File: config.mk
export PLATFORM = asap7
export DESIGN_NAME = tinker_io_flat
export DESIGN_NICKNAME = d
export VERILOG_FILES = /design/src/rtl/tinker_io_pkg.sv /design/src/rtl/tinker_io_if.sv /design/src/rtl/tinker_io_fifo.sv /design/src/rtl/tinker_io.sv /design/src/flat_wrapper.sv
export SDC_FILE = /design/constraint.sdc
export NUM_CORES = 1
export LEC_CHECK = 0
export BUFFER_PORTS_ARGS = -buffer_cell BUFx2_ASAP7_75t_R
export CAP_MARGIN = 15
export CORE_MARGIN = 2.5
export CORE_UTILIZATION = 40
export CORNER = WC
export CTS_BUF_LIST = BUFx2_ASAP7_75t_R
export DETAILED_ROUTE_END_ITERATION = 7
export PLACE_DENSITY = 0.63
export SLEW_MARGIN = 40
export SYNTH_ARGS = -nofsm -noshare
export SYNTH_HDL_FRONTEND = slang
export SYNTH_HIERARCHICAL = 1
export SYNTH_MINIMUM_KEEP_SIZE = 0
export SYNTH_SLANG_ARGS = --single-unit
File: constraint.sdc
# times in ps, capacitances in fF
create_clock -name clk -period 670 [get_ports clk]
set_clock_uncertainty 5 [all_clocks]
set_input_delay 33.5 -clock clk [delete_from_list [all_inputs] [get_ports clk]]
set_output_delay 33.5 -clock clk [all_outputs]
set_load 5 [all_outputs]
File: src/rtl/tinker_io_pkg.sv
// Shared word type and default sizing for the tinker_io CPU port controller.
package tinker_io_pkg;

   localparam int IO_WORD_W    = 64;
   localparam int IO_DEPTH_DEF = 8;

   typedef logic [IO_WORD_W-1:0] io_word_t;

endpackage

File: src/rtl/tinker_io_if.sv
// CPU port strobes/data, host input/output handshakes and error flags of tinker_io.
interface tinker_io_if #(
   parameter int WIDTH = tinker_io_pkg::IO_WORD_W
);

   logic             in_signal;
   logic [WIDTH-1:0] in_data;
   logic             out_signal;
   logic [WIDTH-1:0] out_data;

   logic             host_in_valid;
   logic             host_in_ready;
   logic [WIDTH-1:0] host_in_data;
   logic             host_out_valid;
   logic             host_out_ready;
   logic [WIDTH-1:0] host_out_data;

   logic             overflow;
   logic             underflow;

   // master: the CPU and host side driving the port
   modport master (
      output in_signal, out_signal, out_data,
      output host_in_valid, host_in_data, host_out_ready,
      input  in_data, host_in_ready, host_out_valid, host_out_data,
      input  overflow, underflow
   );

   // slave: the tinker_io device end
   modport slave (
      input  in_signal, out_signal, out_data,
      input  host_in_valid, host_in_data, host_out_ready,
      output in_data, host_in_ready, host_out_valid, host_out_data,
      output overflow, underflow
   );

endinterface

File: src/rtl/tinker_io_fifo.sv
// io_fifo: synchronous FIFO, power-of-two DEPTH; push when full only succeeds with a same-cycle pop.
module io_fifo
   import tinker_io_pkg::*;
#(
   parameter int WIDTH = IO_WORD_W,
   parameter int DEPTH = IO_DEPTH_DEF
) (
   input  logic                     clk,
   input  logic                     reset,
   input  logic                     push,
   input  logic                     pop,
   input  logic [WIDTH-1:0]         din,
   output logic [WIDTH-1:0]         dout,
   output logic                     full,
   output logic                     empty,
   output logic [$clog2(DEPTH):0]   count
);

   localparam int PW = $clog2(DEPTH);
   localparam logic [PW:0]   CNT_ONE  = (PW+1)'(1);
   localparam logic [PW:0]   CNT_FULL = (PW+1)'(DEPTH);
   localparam logic [PW-1:0] PTR_ONE  = PW'(1);

   logic [WIDTH-1:0] mem [DEPTH];
   logic [PW-1:0]    rd_ptr;
   logic [PW-1:0]    wr_ptr;
   logic             do_push;
   logic             do_pop;

   assign full    = (count == CNT_FULL);
   assign empty   = (count == '0);
   assign do_pop  = pop & ~empty;
   assign do_push = push & (~full | do_pop);
   assign dout    = empty ? '0 : mem[rd_ptr];

   always_ff @(posedge clk) begin
      if (!reset) begin
         rd_ptr <= '0;
         wr_ptr <= '0;
         count  <= '0;
      end else begin
         if (do_push) wr_ptr <= wr_ptr + PTR_ONE;
         if (do_pop)  rd_ptr <= rd_ptr + PTR_ONE;
         case ({do_push, do_pop})
            2'b10:   count <= count + CNT_ONE;
            2'b01:   count <= count - CNT_ONE;
            default: count <= count;
         endcase
      end
   end

   // storage needs no reset: empty masks dout and pointers restart at 0
   always_ff @(posedge clk) begin
      if (reset && do_push) mem[wr_ptr] <= din;
   end

endmodule

File: src/rtl/tinker_io.sv
// tinker_io: CPU port device end with input/output FIFOs toward the host.
// Optional sticky overflow/underflow flags built when TINKER_IO_ERR_FLAGS_EN is defined.
module tinker_io
   import tinker_io_pkg::*;
#(
   parameter int DEPTH = IO_DEPTH_DEF,
   parameter int WIDTH = IO_WORD_W
) (
   input  logic     clk,
   input  logic     reset,
   tinker_io_if.slave io
);

   logic             in_sig_q;
   logic             out_sig_q;
   logic             run_q;
   logic             rd_evt;
   logic             wr_evt;

   logic             in_push;
   logic             in_pop;
   logic             in_full;
   logic             in_empty;
   logic [$clog2(DEPTH):0] in_count;

   logic             out_push;
   logic             out_pop;
   logic             out_full;
   logic             out_empty;
   logic [$clog2(DEPTH):0] out_count;
   logic [WIDTH-1:0] out_head;

   logic             unused_counts;

   always_ff @(posedge clk) begin
      if (!reset) begin
         in_sig_q  <= 1'b0;
         out_sig_q <= 1'b0;
         run_q     <= 1'b0;
      end else begin
         in_sig_q  <= io.in_signal;
         out_sig_q <= io.out_signal;
         run_q     <= 1'b1;
      end
   end

   assign rd_evt = io.in_signal  & ~in_sig_q;
   assign wr_evt = io.out_signal & ~out_sig_q;

   // ready depends only on registered state, never on this cycle's CPU pop
   assign io.host_in_ready = run_q & ~in_full;
   assign in_push          = io.host_in_valid & io.host_in_ready;
   assign in_pop           = rd_evt & ~in_empty;

   assign io.host_out_valid = ~out_empty;
   assign io.host_out_data  = out_head;
   assign out_pop           = io.host_out_valid & io.host_out_ready;
   assign out_push          = wr_evt & (~out_full | out_pop);

   assign unused_counts = ^{in_count, out_count};

   io_fifo #(.WIDTH(WIDTH), .DEPTH(DEPTH)) u_in_fifo (
      .clk   (clk),
      .reset (reset),
      .push  (in_push),
      .pop   (in_pop),
      .din   (io.host_in_data),
      .dout  (io.in_data),
      .full  (in_full),
      .empty (in_empty),
      .count (in_count)
   );

   io_fifo #(.WIDTH(WIDTH), .DEPTH(DEPTH)) u_out_fifo (
      .clk   (clk),
      .reset (reset),
      .push  (out_push),
      .pop   (out_pop),
      .din   (io.out_data),
      .dout  (out_head),
      .full  (out_full),
      .empty (out_empty),
      .count (out_count)
   );

`ifdef TINKER_IO_ERR_FLAGS_EN
   logic overflow_q;
   logic underflow_q;
   logic wr_drop;
   logic rd_empty;

   assign wr_drop  = wr_evt & ~out_push;
   assign rd_empty = rd_evt & in_empty;

   always_ff @(posedge clk) begin
      if (!reset) begin
         overflow_q  <= 1'b0;
         underflow_q <= 1'b0;
      end else begin
         if (wr_drop)  overflow_q  <= 1'b1;
         if (rd_empty) underflow_q <= 1'b1;
      end
   end

   assign io.overflow  = overflow_q;
   assign io.underflow = underflow_q;
`else
   assign io.overflow  = 1'b0;
   assign io.underflow = 1'b0;
`endif

endmodule

File: src/flat_wrapper.sv
// flat-port wrapper written by rule: the top's interface ports become plain ports
module tinker_io_flat import tinker_io_pkg::*;
#(
   parameter int DEPTH = IO_DEPTH_DEF,
   parameter int WIDTH = IO_WORD_W
)
  (clk, reset, io_in_signal, io_out_signal, io_out_data, io_host_in_valid, io_host_in_data, io_host_out_ready, io_in_data, io_host_in_ready, io_host_out_valid, io_host_out_data, io_overflow, io_underflow);
  tinker_io_if #(.WIDTH(WIDTH)) io_i ();
  input  logic clk;
  input  logic reset;
  input wire logic [$bits(io_i.in_signal)-1:0] io_in_signal;
  input wire logic [$bits(io_i.out_signal)-1:0] io_out_signal;
  input wire logic [$bits(io_i.out_data)-1:0] io_out_data;
  input wire logic [$bits(io_i.host_in_valid)-1:0] io_host_in_valid;
  input wire logic [$bits(io_i.host_in_data)-1:0] io_host_in_data;
  input wire logic [$bits(io_i.host_out_ready)-1:0] io_host_out_ready;
  output wire logic [$bits(io_i.in_data)-1:0] io_in_data;
  output wire logic [$bits(io_i.host_in_ready)-1:0] io_host_in_ready;
  output wire logic [$bits(io_i.host_out_valid)-1:0] io_host_out_valid;
  output wire logic [$bits(io_i.host_out_data)-1:0] io_host_out_data;
  output wire logic [$bits(io_i.overflow)-1:0] io_overflow;
  output wire logic [$bits(io_i.underflow)-1:0] io_underflow;
  assign io_i.in_signal = io_in_signal;
  assign io_i.out_signal = io_out_signal;
  assign io_i.out_data = io_out_data;
  assign io_i.host_in_valid = io_host_in_valid;
  assign io_i.host_in_data = io_host_in_data;
  assign io_i.host_out_ready = io_host_out_ready;
  assign io_in_data = io_i.in_data;
  assign io_host_in_ready = io_i.host_in_ready;
  assign io_host_out_valid = io_i.host_out_valid;
  assign io_host_out_data = io_i.host_out_data;
  assign io_overflow = io_i.overflow;
  assign io_underflow = io_i.underflow;
  tinker_io #(.DEPTH(DEPTH), .WIDTH(WIDTH)) u_core (.clk(clk), .reset(reset), .io(io_i));
endmodule
### Word level (Yosys, flattened, before mapping)

Memories as Yosys holds them, arrays and structs flattened. A register that Yosys moved wholly into a read port is not among the register bits.
Cells that the tools add are included.

| operators by class | value |
|---|---|
| add/subtract/negate cells | 8 |
| equal/unequal tests | 6 |
| multiplexer cells | 13 |
| bitwise gates (word level) | 20 |
| reduce and logical (&&, ||, !) cells | 6 |

Operator list:

| kind | number |
|---|---|
| $mux 64 | 2 |
| $pmux 4 s2 | 2 |
| $add 3x1->3 const B | 4 |
| $mux 3 | 4 |
| $and 1x1->1 | 11 |
| $add 4x1->4 const B | 2 |
| $eq 4x4->1 const B | 2 |
| $logic_not 4->1 | 2 |
| $sub 4x1->4 const B | 2 |
| $not 1->1 | 6 |
| $mux 1 | 5 |
| $eq 2x1->1 const B | 2 |
| $eq 2x2->1 const B | 2 |
| $reduce_bool 2->1 | 2 |
| $or 1x1->1 | 3 |
| $logic_and 1x1->1 | 2 |

| word-level totals | value |
|---|---|
| register bits after elaboration | 23 |
| RAM bits | 1,024 |
| bits of input ports | 134 |
| output and inout bits | 132 |
| word-level logic and storage cells | 64 |
| memories | 2 |

Memory list:

| name | words | width | read ports | clocked after memory_dff | wr ports | RTL line | text |
|---|---|---|---|---|---|---|---|
| u_core.u_in_fifo.mem | 8 | 64 | 1 | 1 | 1 | tinker_io_fifo.sv:24 | `logic [WIDTH-1:0] mem [DEPTH];` |
| u_core.u_out_fifo.mem | 8 | 64 | 1 | 1 | 1 | tinker_io_fifo.sv:24 |  |

### Logic depth before layout (Yosys ltp)

Gate-level depths: netlist of run 1.

| logic depth | value |
|---|---|
| depth after elaboration | 9 |
| gate-level depth with buffers | 14 |
| gate-level depth less buffers | 13 |

### Hierarchy

The synthesis of run 1 kept the hierarchy.

By module, submodules not included:

| module | instances | cells an instance | area each (um2) | sequential area each (um2) |
|---|---|---|---|---|
| io_fifo | 2 | 2,795 | 354.411 | 153.090 |
| tinker_io | 1 | 17 | 2.085 | 0.875 |

### Worst setup path before layout of run 1

Ideal clock, no wire load.

| timing | value |
|---|---|
| kind | flip-flop to flip-flop |
| start | register u_core.u_out_fifo.count[0] |
| end | register u_core.u_out_fifo.count[1] |
| setup time | 27.6 ps |
| arrival time | 588.9 ps |
| data required time | 637.4 ps |
| path slack | 48.6 ps |
| cell stages (with the launch flop) | 14 |
| path buffers | 2 |
| clock period less this slack | 621.4 ps |
| cell sequence | DFFHQNx1 AND3x1 NAND2x1 INVx2 INVx4 AND2x4 OA211x2 BUFx6f OR3x1 INVx1 FAx1 NAND2x1 OA211x2 BUFx2 |

| on the way | value |
|---|---|
| word-level cells in the longest chain between the ends | 8 |
| elaborated cells on any way between the ends | 16 |
| classes of those cells | 2 x add/sub; 3 x eq/ne; 1 x mux; 8 x bitwise; 2 x reduce/logical |

Ends and longest elaborated chain:

| element | RTL line | text |
|---|---|---|
| from (decl) | tinker_io_fifo.sv:16 | `output logic [$clog2(DEPTH):0] count` |
| from (signal assigned) | tinker_io_fifo.sv:45 | `2'b10: count <= count + CNT_ONE;` |
| from (signal assigned) | tinker_io_fifo.sv:46 | `2'b01: count <= count - CNT_ONE;` |
| from (signal assigned) | tinker_io_fifo.sv:47 | `default: count <= count;` |
| $logic_not 4->1 * | tinker_io_fifo.sv:31 | `assign empty = (count == '0);` |
| via u_core.out_empty | tinker_io.sv:29 | `logic out_empty;` |
| $not 1->1 * | tinker_io.sv:55 | `assign io.host_out_valid = ~out_empty;` |
| via io_host_out_valid | flat_wrapper.sv:19 | `output wire logic [$bits(io_i.host_out_valid)-1:0] io_host_out_valid;` |
| $and 1x1->1 * | tinker_io.sv:57 | `assign out_pop = io.host_out_valid & io.host_out_ready;` |
| via u_core.out_pop | tinker_io.sv:27 | `logic out_pop;` |
| $or 1x1->1 * | tinker_io.sv:58 | `assign out_push = wr_evt & (~out_full \| out_pop);` |
| $and 1x1->1 * | tinker_io.sv:58 |  |
| via u_core.out_push | tinker_io.sv:26 | `logic out_push;` |
| $and 1x1->1 * | tinker_io_fifo.sv:33 | `assign do_push = push & (~full \| do_pop);` |
| $eq 2x1->1 or $eq 2x2->1 (tied branches) | tinker_io_fifo.sv:44 | `case ({do_push, do_pop})` |
| $pmux 4 s2 or $reduce_bool 2->1 (tied branches) | n/a |  |

The timed path passes the listed nets; every way through them passes the cells marked *.
A chain may end at the register's enable or synchronous reset.

==> impl_results.md, run 1 <==
* M3 wire len at 8540 um
* Port Buffers at 263
* Initial Util at 40.4%
* Worst-Margin Slew at 208 ps
* Yosys warning count at 35
* Reg power frac at 41.7%
* Fin nets at 7313
* Fin. Hold Viols at 0
* Tcrit/Tclk final at 113%
* GP Congestion at 0.540
* 1st-iter DRT viols at 1092
* Leak at 11600 nW
* Root buffer cell: BUFx2
* Gate Count Post-Synth at 5605
* Placed Area at 712 um^2
* Number of global-route vias before repair at 48800
* CP Max Fanout at 80
* Slew Limit Fails at 0
* Die area at 2220 um^2
* Max-slew headroom at 34.9%
* Vias at 54400
* Post-DP HPWL at 9280 um
* Top-level port count at 266
* M4 Wirelength at 1820 um
* Worst skew pair latency at 249 ps
* Worst EP arrival at 721 ps
* Final core occ at 49.5%
* GR Util All Layers at 8.94%
* H-tree levels at 4
* Syn Std Cell Area at 711 um^2
* Max Cap Viol at 0
* Clock Path Buffers at 3
* Via density per instance at 7.04
* Chip width at 47.2 um
* Critical path launch point type: flop
* Power per Cell Area at 5510 nW/um^2
* Failing checks: setup timing
* Final wirelength at 18000 um
* Pre-Repair DR Iteration Count at 4
* Largest net degree at the start of global routing at 81
* Setup violation total in the final timing report at 156
* CP endpoint: io_in_data[1]
* Total CTS buffers at 192
* DRT M2 WL at 7100 um
* Outcome: finished, violations left
* Register-to-Register Path Depth at 14
* Post-route cell area at 871 um^2
* Die outline height at 47.2 um
* # rows at 155
* Fillers at 8277
* Int Power at 3.21 mW
* First-pass GRT wire length at 26000 um
* Combinational group share of total power at 38.8%
* Worst setup EP type: output pin
* Reg-to-Reg End: u_core/u_out_fifo/mem[0][13]
* Sw Share at 32.9%
* Net Sw Power at 1.58 mW
* Crit path required time at 632 ps
* Reg2reg setup slack at -23 ps
* Clock Pin Slew Worst Setup and Hold Paths at 45 ps
* Min Tclk post-route at 759 ps
* Layout cell share with drive strength beyond 1 at 39.7%
* Multi-input gate area at 333 um^2
* Syn-to-layout area delta at 22.5%
* Crit path kind: flop to output pin
* Routed Antenna Nets at 0
* Total grt overflow at 0
* CTS tree: built
* Clk sink count at 1053
* Peak VDD IR at 0.00223 V
* Hold WC Path Type: primary input to flop
* DR DRC count at 0
* F_max at 1.32 GHz
* # diodes at 0
* Core area at 1760 um^2
* Wire per inst at 2.33 um
* FF/Latch Area at 307 um^2
* Clk network pwr share at 19.4%
* RSZ-0062 raised after global routing: true
* Reg2reg start: u_core/u_out_fifo/count[2]
* Worst Setup Slack, final at -89.1 ps
* Post-synthesis area per instance at 0.127 um^2
## sequential cells by signal (all words and copies together) (netlist names), named ones only
register	cells
u_core/in_sig_q	1
u_core/out_sig_q	1
u_core/run_q	1
u_core/u_in_fifo/count	4
u_core/u_in_fifo/mem	512
u_core/u_in_fifo/rd_ptr	3
u_core/u_in_fifo/wr_ptr	3
u_core/u_out_fifo/count	4
u_core/u_out_fifo/mem	512
u_core/u_out_fifo/rd_ptr	3
u_core/u_out_fifo/wr_ptr	3
## cells in the final DEF, fill, tap and decap left out, drive strengths merged
cell and instances:
OR3 260, OR2 4, AND5 4, TIELO 2
XOR2 4, AO21 1026, AND3 145, NAND2 520
AO211 2, DFFHQN 1053, OA21 6, AND2 22
XNOR2 8, OR4 6, AOI21 2, INV 591
AND4 6, FA 2, OAI21 2, OA211 515
BUF 2112, CKINVDC 4, NAND3 6, NOR2 1027
## layout make-up
type                            instances  area share, %
Inverter                              541           2.76
Timing Repair Buffer                 1816           19.4
Clock buffer                          296           2.48
Tap cell                              388           1.30
Sequential cell                      1053           35.3
Timing Repair inverter                  4         0.0435
Multi-Input combinational cell       3567           38.3
Tie cell                                2         0.0100
Clock inverter                         50          0.512
## worst max-delay path, stage by stage, from the launching register on
cell      delay [ps]
DFFHQNx3         146
BUFx16f           56
OA211x2          101
OR3x1             50
AND3x1            32
BUFx3             38
## timing repair
| item | 4_1_cts | 5_1_grt |
|---|---|---|
| gates cloned | 31 | 65 |
| hold buffers | 1219 | 61 |
| setup buffers | 20 | 14 |
| pin swaps | 38 | 67 |
| hold endpoints to repair | 1053 | 337 |
| endpoints found under the setup margin | 128 | 447 |
| resized for setup | 349 | 306 |
## per-layer routing
layer	track usage, %	part of all wire [%]
M2	21.0	40
M3	17.8	48
M4	2.85	10
M5	1.85	2.8
M6	0	0
M7	0	0
## through the flow
stage / setup TNS, ps / cells / power [mW] / worst slack [ps] / hold WS (ps)
floorplan: 0 / 5606 / 3.20 / 48.6 / 12.5
global placement: 0 / 5951 / 3.45 / 58.2 / 75.7
detailed placement: 0 / 5963 / 3.48 / 54.9 / 75.8
CTS: -9001 / 7579 / 4.61 / -83.9 / 0.0426
global route: -17106 / 7717 / 4.95 / -154 / 1.92
finish: -6298 / 7717 / 4.80 / -89.1 / 49.3
## worst min path at each step
stage	start	to	slack, ps	depth (start not counted)
final	io_out_data[29]	u_core/u_out_fifo/mem[7][29]	49	10
after CTS	io_out_data[60]	u_core/u_out_fifo/mem[5][60]	0.04	10
after floorplan	reset	u_core/run_q	12	0
after global routing	io_host_in_data[53]	u_core/u_in_fifo/mem[3][53]	2	11
after global placement	io_out_signal	u_core/out_sig_q	76	2
after detailed placement	io_out_signal	u_core/out_sig_q	76	2
## power groups by stage
stage / Clock (mW) / Sequential [mW] / Combinational (mW)
after global routing: 1.00 / 2.01 / 1.94
after CTS: 0.940 / 2.00 / 1.67
after detailed placement: 0 / 2.06 / 1.42
after global placement: 0 / 2.06 / 1.39
after floorplan: 0 / 2.05 / 1.15
final: 0.933 / 2.00 / 1.86
(Power assumes the default switching activity.)
==> run 2: changes to the inputs <==
--- a/config.mk
+++ b/config.mk
@@ -7,13 +7,11 @@
 export LEC_CHECK = 0
 export BUFFER_PORTS_ARGS = -buffer_cell BUFx2_ASAP7_75t_R
 export CAP_MARGIN = 15
-export CORE_MARGIN = 2.5
 export CORE_UTILIZATION = 40
 export CORNER = WC
 export CTS_BUF_LIST = BUFx2_ASAP7_75t_R
 export DETAILED_ROUTE_END_ITERATION = 7
 export PLACE_DENSITY = 0.63
-export SLEW_MARGIN = 40
 export SYNTH_ARGS = -nofsm -noshare
 export SYNTH_HDL_FRONTEND = slang
 export SYNTH_HIERARCHICAL = 1
==> constraint.sdc (replaced) <==
# times in ps, capacitances in fF
create_clock -name clk -period 670 [get_ports clk]
set_clock_uncertainty 5 [all_clocks]
set_input_delay 167.5 -clock clk [delete_from_list [all_inputs] [get_ports clk]]
set_output_delay 167.5 -clock clk [all_outputs]
set_load 5 [all_outputs]
==> impl_results.md, run 2 (synthesized netlist as in run 1, its figures left out) <==
* Leak at 10600 nW
* GP Congestion at 0.544
* Worst skew pair latency at 244 ps
* Root buffer cell: BUFx2
* Final core occ at 46.1%
* # rows at 155
* Peak VDD IR at 0.00301 V
* CP peak stage delay at 123 ps
* Syn-to-layout area delta at 14.2%
* # diodes at 0
* Placed cells at 5995
* Fin nets at 6641
* Worst-Margin Slew at 243 ps
* M3 wire len at 7680 um
* Routed Antenna Nets at 0
* Total grt overflow at 0
* Port Buffers at 263
* Crit path required time at 498 ps
* Crit path kind: flop to output pin
* Die area at 1950 um^2
* Fin. Hold Viols at 0
* Initial Util at 40.3%
* Vias at 50400
* CP top delay family: buffers and inverters
* Most frequent cells in the layout: 1101 x BUFx2, 1047 x DFFHQNx1, 1027 x NOR2x1
* Wire per inst at 2.28 um
* Sw Share at 32.6%
* Clock Pin Slew Worst Setup and Hold Paths at 41 ps
* Layout cell share with drive strength beyond 1 at 33.3%
* Total CTS buffers at 190
* Biggest regs: u_core/u_in_fifo/mem x512, u_core/u_out_fifo/mem x512
* Combinational group share of total power at 37.3%
* H-tree levels at 4
* Hold WC Path Type: primary input to flop
* Number of global-route vias before repair at 45500
* Power per Cell Area at 5710 nW/um^2
* CTS tree: built
* Commonest non-fill, non-tap cell in the layout: BUFx2
* Die outline height at 44.2 um
* Max-slew headroom at 24.1%
* F_max at 1.18 GHz
* Core area at 1760 um^2
* Slew Limit Fails at 0
* Pre-Repair DR Iteration Count at 5
* Hold depth at 5
* CP bufs+invs at 4
* Post-DP HPWL at 9000 um
* Worst setup EP type: output pin
* First-pass GRT wire length at 24000 um
* GR Util All Layers at 9.44%
* Outcome: finished, violations left
* CP Max Fanout at 21
* Final wirelength at 16100 um
* Clk sink count at 1053
* Final Non-Filler Cells at 7036
* Worst Setup Slack, final at -178 ps
* Crit path cell chain: BUFx2, BUFx12f, BUFx12f, OA211x2, OR3x1, AND3x1, BUFx2
* Reg power frac at 43.1%
* Clock Path Buffers at 3
* Tot Pwr at 4.64 mW
* Critical path launch point type: flop
* Min Tclk post-route at 848 ps
* DR DRC count at 0
* Setup violation total in the final timing report at 129
* Largest net degree at the start of global routing at 69
* 1st-iter DRT viols at 1138
* Via density per instance at 7.16
* M4 Wirelength at 1370 um
* Register-to-Register Path Depth at 12
* Chip width at 44.2 um
* RSZ-0062 raised after global routing: true
* Final hold slack at 50.5 ps
* Worst EP arrival at 675 ps
* DRT M2 WL at 6630 um
* Failing checks: setup timing
* Top-level port count at 266
* Clk network pwr share at 19.6%
* Max Cap Viol at 0
* Slowest cell on the critical path: DFFHQNx3
* Tcrit/Tclk final at 127%
* Worst path depth at 7
* Int Power at 3.11 mW
* Net Sw Power at 1.51 mW
run 2: cell types whose count changed in the layout (fill, tap and decap cells not counted), sizes merged:
| cell | before | now |
|---|---|---|
| BUF | 2112 | 1439 |
| CKINVDC | 4 | 3 |
| INV | 591 | 584 |
run 2: path summary, 6_finish.rpt:
kind / endpoint / start / slack, ps
setup reg to reg: u_core/u_in_fifo/mem[5][28] / u_core/u_in_fifo/count[2] / 0.6
hold / removal: u_core/u_out_fifo/mem[3][57] / io_out_data[57] / 51
hold reg to reg: flop / u_core/u_out_fifo/rd_ptr[1] / 84
setup / recovery: io_host_out_data[15] / flop / -178
run 2: layout make-up:
cell class / count / area (um^2)
sequential: 1053 / 307
clock buffer: 290 / 21.1
tie: 2 / 0.0875
multi-input combinational: 3567 / 333
inverter: 541 / 24.0
tap: 388 / 11.3
fill: 8727 / 951
clock inverter: 45 / 3.73
timing repair inverter: 1 / 0.0875
timing repair buffer: 1149 / 111
run 2: routing by layer:
layer / share of wire, % / track usage, % / vias up
M7: 0 / 0 / -
M6: 0.0062 / 0 / 0
M5: 2.4 / 1.91 / 2
M4: 8.5 / 2.57 / 380
M3: 48 / 18.9 / 2363
M2: 41 / 22.6 / 27400
M1: - / - / 20300
run 2: power by group through the flow:
| stage | Combinational [mW] | Sequential [mW] | Clock, mW |
|---|---|---|---|
| floorplan | 1.15 | 2.05 | 0 |
| global placement | 1.40 | 2.06 | 0 |
| detailed placement | 1.40 | 2.06 | 0 |
| CTS | 1.65 | 2.00 | 0.921 |
| global route | 1.80 | 2.01 | 0.983 |
| finish | 1.73 | 2.00 | 0.908 |
run 2: timing repair:
item                        CTS  global route
pin swaps                    35            29
resized for setup           410           140
gates cloned                 21            28
setup buffers                26             4
hold endpoints to repair   1029           645
setup endpoints to repair   130           231
hold buffers                513           115
run 2: per-stage QoR:
step           cell area (um^2)  worst slack [ps]  setup TNS, ps
2_1_floorplan               711              48.6              0
3_3_place_gp                714              30.8              0
3_5_place_dp                714              24.1              0
4_1_cts                     795              -203         -24036
5_1_grt                     812              -240         -29158
6_report                    812              -178         -20663
run 2: worst register-to-register path: cells and delay by family (launching register included):
| family | cells | stage delay, ps |
|---|---|---|
| compound gates | 2 | 91 |
| flops | 1 | 86 |
| simple gates | 6 | 329 |
| buf+inv | 4 | 146 |
==> run 3: changes to the inputs <==
==> constraint.sdc (replaced) <==
# times in ps, capacitances in fF
create_clock -name clk -period 670 [get_ports clk]
set_clock_uncertainty 5 [all_clocks]
set_input_delay 0 -clock clk [delete_from_list [all_inputs] [get_ports clk]]
set_output_delay 0 -clock clk [all_outputs]
set_load 5 [all_outputs]
==> impl_results.md, run 3 (synthesized netlist as in run 1, its figures left out) <==
* Most common cell on crit path: BUFx2
* Net Sw Power at 1.51 mW
* Largest net degree at the start of global routing at 98
* Worst slack, placed at 22.2 ps
* Port Buffers at 263
* Crit path kind: flop to flop
* Syn-to-layout area delta at 20.0%
* F_max at 1.37 GHz
* Top-level port count at 266
* Total CTS buffers at 190
* # rows at 155
* DR DRC count at 0
* Max Cap Viol at 0
* Routed Antenna Nets at 0
* Post-DP HPWL at 8690 um
* Failing checks: setup timing
* Total grt overflow at 0
* GR Util All Layers at 9.74%
* Reg power frac at 43.6%
* Biggest regs: u_core/u_in_fifo/mem x512, u_core/u_out_fifo/mem x512
* Clk sink count at 1053
* Via density per instance at 7.01
* M4 Wirelength at 1560 um
* Final hold slack at 51.3 ps
* Peak VDD IR at 0.00427 V
* CTS tree: built
* H-tree levels at 4
* Int Power at 3.07 mW
* DRT M2 WL at 6810 um
* 1st-iter DRT viols at 1208
* Vias at 54100
* Root buffer cell: BUFx2
* Clock Path Buffers at 3
* Core area at 1760 um^2
* Power per Cell Area at 5380 nW/um^2
* Worst setup EP type: flop
* Slowest cell on the critical path: DFFHQNx1
* # diodes at 0
* Chip width at 44.2 um
* Final wirelength at 17000 um
* Worst-Margin Slew at 274 ps
* Clk network pwr share at 19.1%
* Sw Share at 32.8%
* Initial Util at 40.3%
* Crit path required time at 882 ps
* Crit path cell chain: AND3x2, NAND2x2, INVx2, INVx4, AND2x4, BUFx2, OA211x2, BUFx2, OA21x2, AND4x2, BUFx2, BUFx6f, NOR2x1, AO21x1
* Die area at 1950 um^2
* Worst EP arrival at 942 ps
* Min Tclk post-route at 730 ps
* Clock Pin Slew Worst Setup and Hold Paths at 40 ps
* Most frequent cells in the layout: 1885 x BUFx2, 1047 x DFFHQNx1, 1027 x NOR2x1
* Tot Pwr at 4.59 mW
* Worst Setup Slack, final at -59.9 ps
* Fin nets at 7344
* CP peak stage delay at 87 ps
* TNS Setup at -5876 ps
* First-pass GRT wire length at 25000 um
* Tcrit/Tclk final at 109%
* GP Congestion at 0.539
* Layout cell share with drive strength beyond 1 at 39.4%
* Outcome: finished, violations left
* Wire per inst at 2.20 um
* Placed cells at 5945
* Setup violation total in the final timing report at 361
* Number of global-route vias before repair at 48600
* Final Non-Filler Cells at 7719
* Combinational group share of total power at 37.3%
* Die outline height at 44.2 um
* Max-slew headroom at 14.3%
* Worst skew pair latency at 247 ps
* RSZ-0062 raised after global routing: true
* Leak at 10900 nW
* CP Max Fanout at 67
* Hold WC Path Type: primary input to flop
* Pre-Repair DR Iteration Count at 5
* Fin. Hold Viols at 0
* M3 wire len at 8090 um
* Commonest non-fill, non-tap cell in the layout: BUFx2
* Slew Limit Fails at 0
* Critical path launch point type: flop
[run 3: per-layer routing]
layer / share of wire [%] / GRT usage [%] / up-vias
M7: 0.083 / 0.0509 / -
M6: 0 / 0 / 4
M5: 2.9 / 2.22 / 4
M4: 9.2 / 2.59 / 479
M3: 48 / 19.5 / 2924
M1: - / - / 21700
M2: 40 / 23.2 / 29000
[run 3: per-stage QoR]
stage / util [%] / cell area (um^2)
floorplan: - / 711
global placement: 40.1 / 708
detailed placement: 40.1 / 708
CTS: 47.2 / 831
global route: 48.4 / 853
finish: 48.4 / 853
[run 3: final cells by class]
cell class	instances	area (um^2)
inverters	541	24.1
clock inverters	31	2.19
clock buffers	284	20.7
well taps	388	11.3
repair inverters	1	0.0875
flip-flops and latches	1053	307
fillers	8347	909
repair buffers	1852	155
tie cells	2	0.0875
multi-input cells	3567	333
[run 3: power by group through the flow]
stage                     Clock (mW)  Combinational, mW  Sequential [mW]
after floorplan                    0               1.15             2.05
after global placement             0               1.38             2.06
after detailed placement           0               1.38             2.06
after CTS                      0.889               1.58             2.00
after global routing           0.952               1.78             2.01
final                          0.878               1.71             2.00
[run 3: worst max-delay path, delay by kind of cell, from the launching register on]
family	cells	cell delay (ps)
DFF	1	87
buffers and inverters	6	207
AOI/OAI and AO/OA	3	132
and+or+nand+nor	5	196
[run 3: final timing paths]
kind	start	cells past startpoint	end	slack [ps]
setup / recovery	u_core/u_out_fifo/count[2]	14	u_core/u_out_fifo/mem[5][36]	-60
setup reg to reg	u_core/u_out_fifo/count[2]	14	u_core/u_out_fifo/mem[5][36]	-60
hold / removal	io_host_in_data[22]	12	u_core/u_in_fifo/mem[2][22]	51
hold reg to reg	u_core/u_in_fifo/rd_ptr[1]	2	flop	95
[run 3: timing repair]
item / CTS / global route
endpoints found under the setup margin: 128 / 798
hold buffers: 1256 / 144
pin swaps: 55 / 62
hold endpoints to repair: 1053 / 404
setup buffers: 5 / 18
cloned: 8 / 30
gates resized for setup: 224 / 198
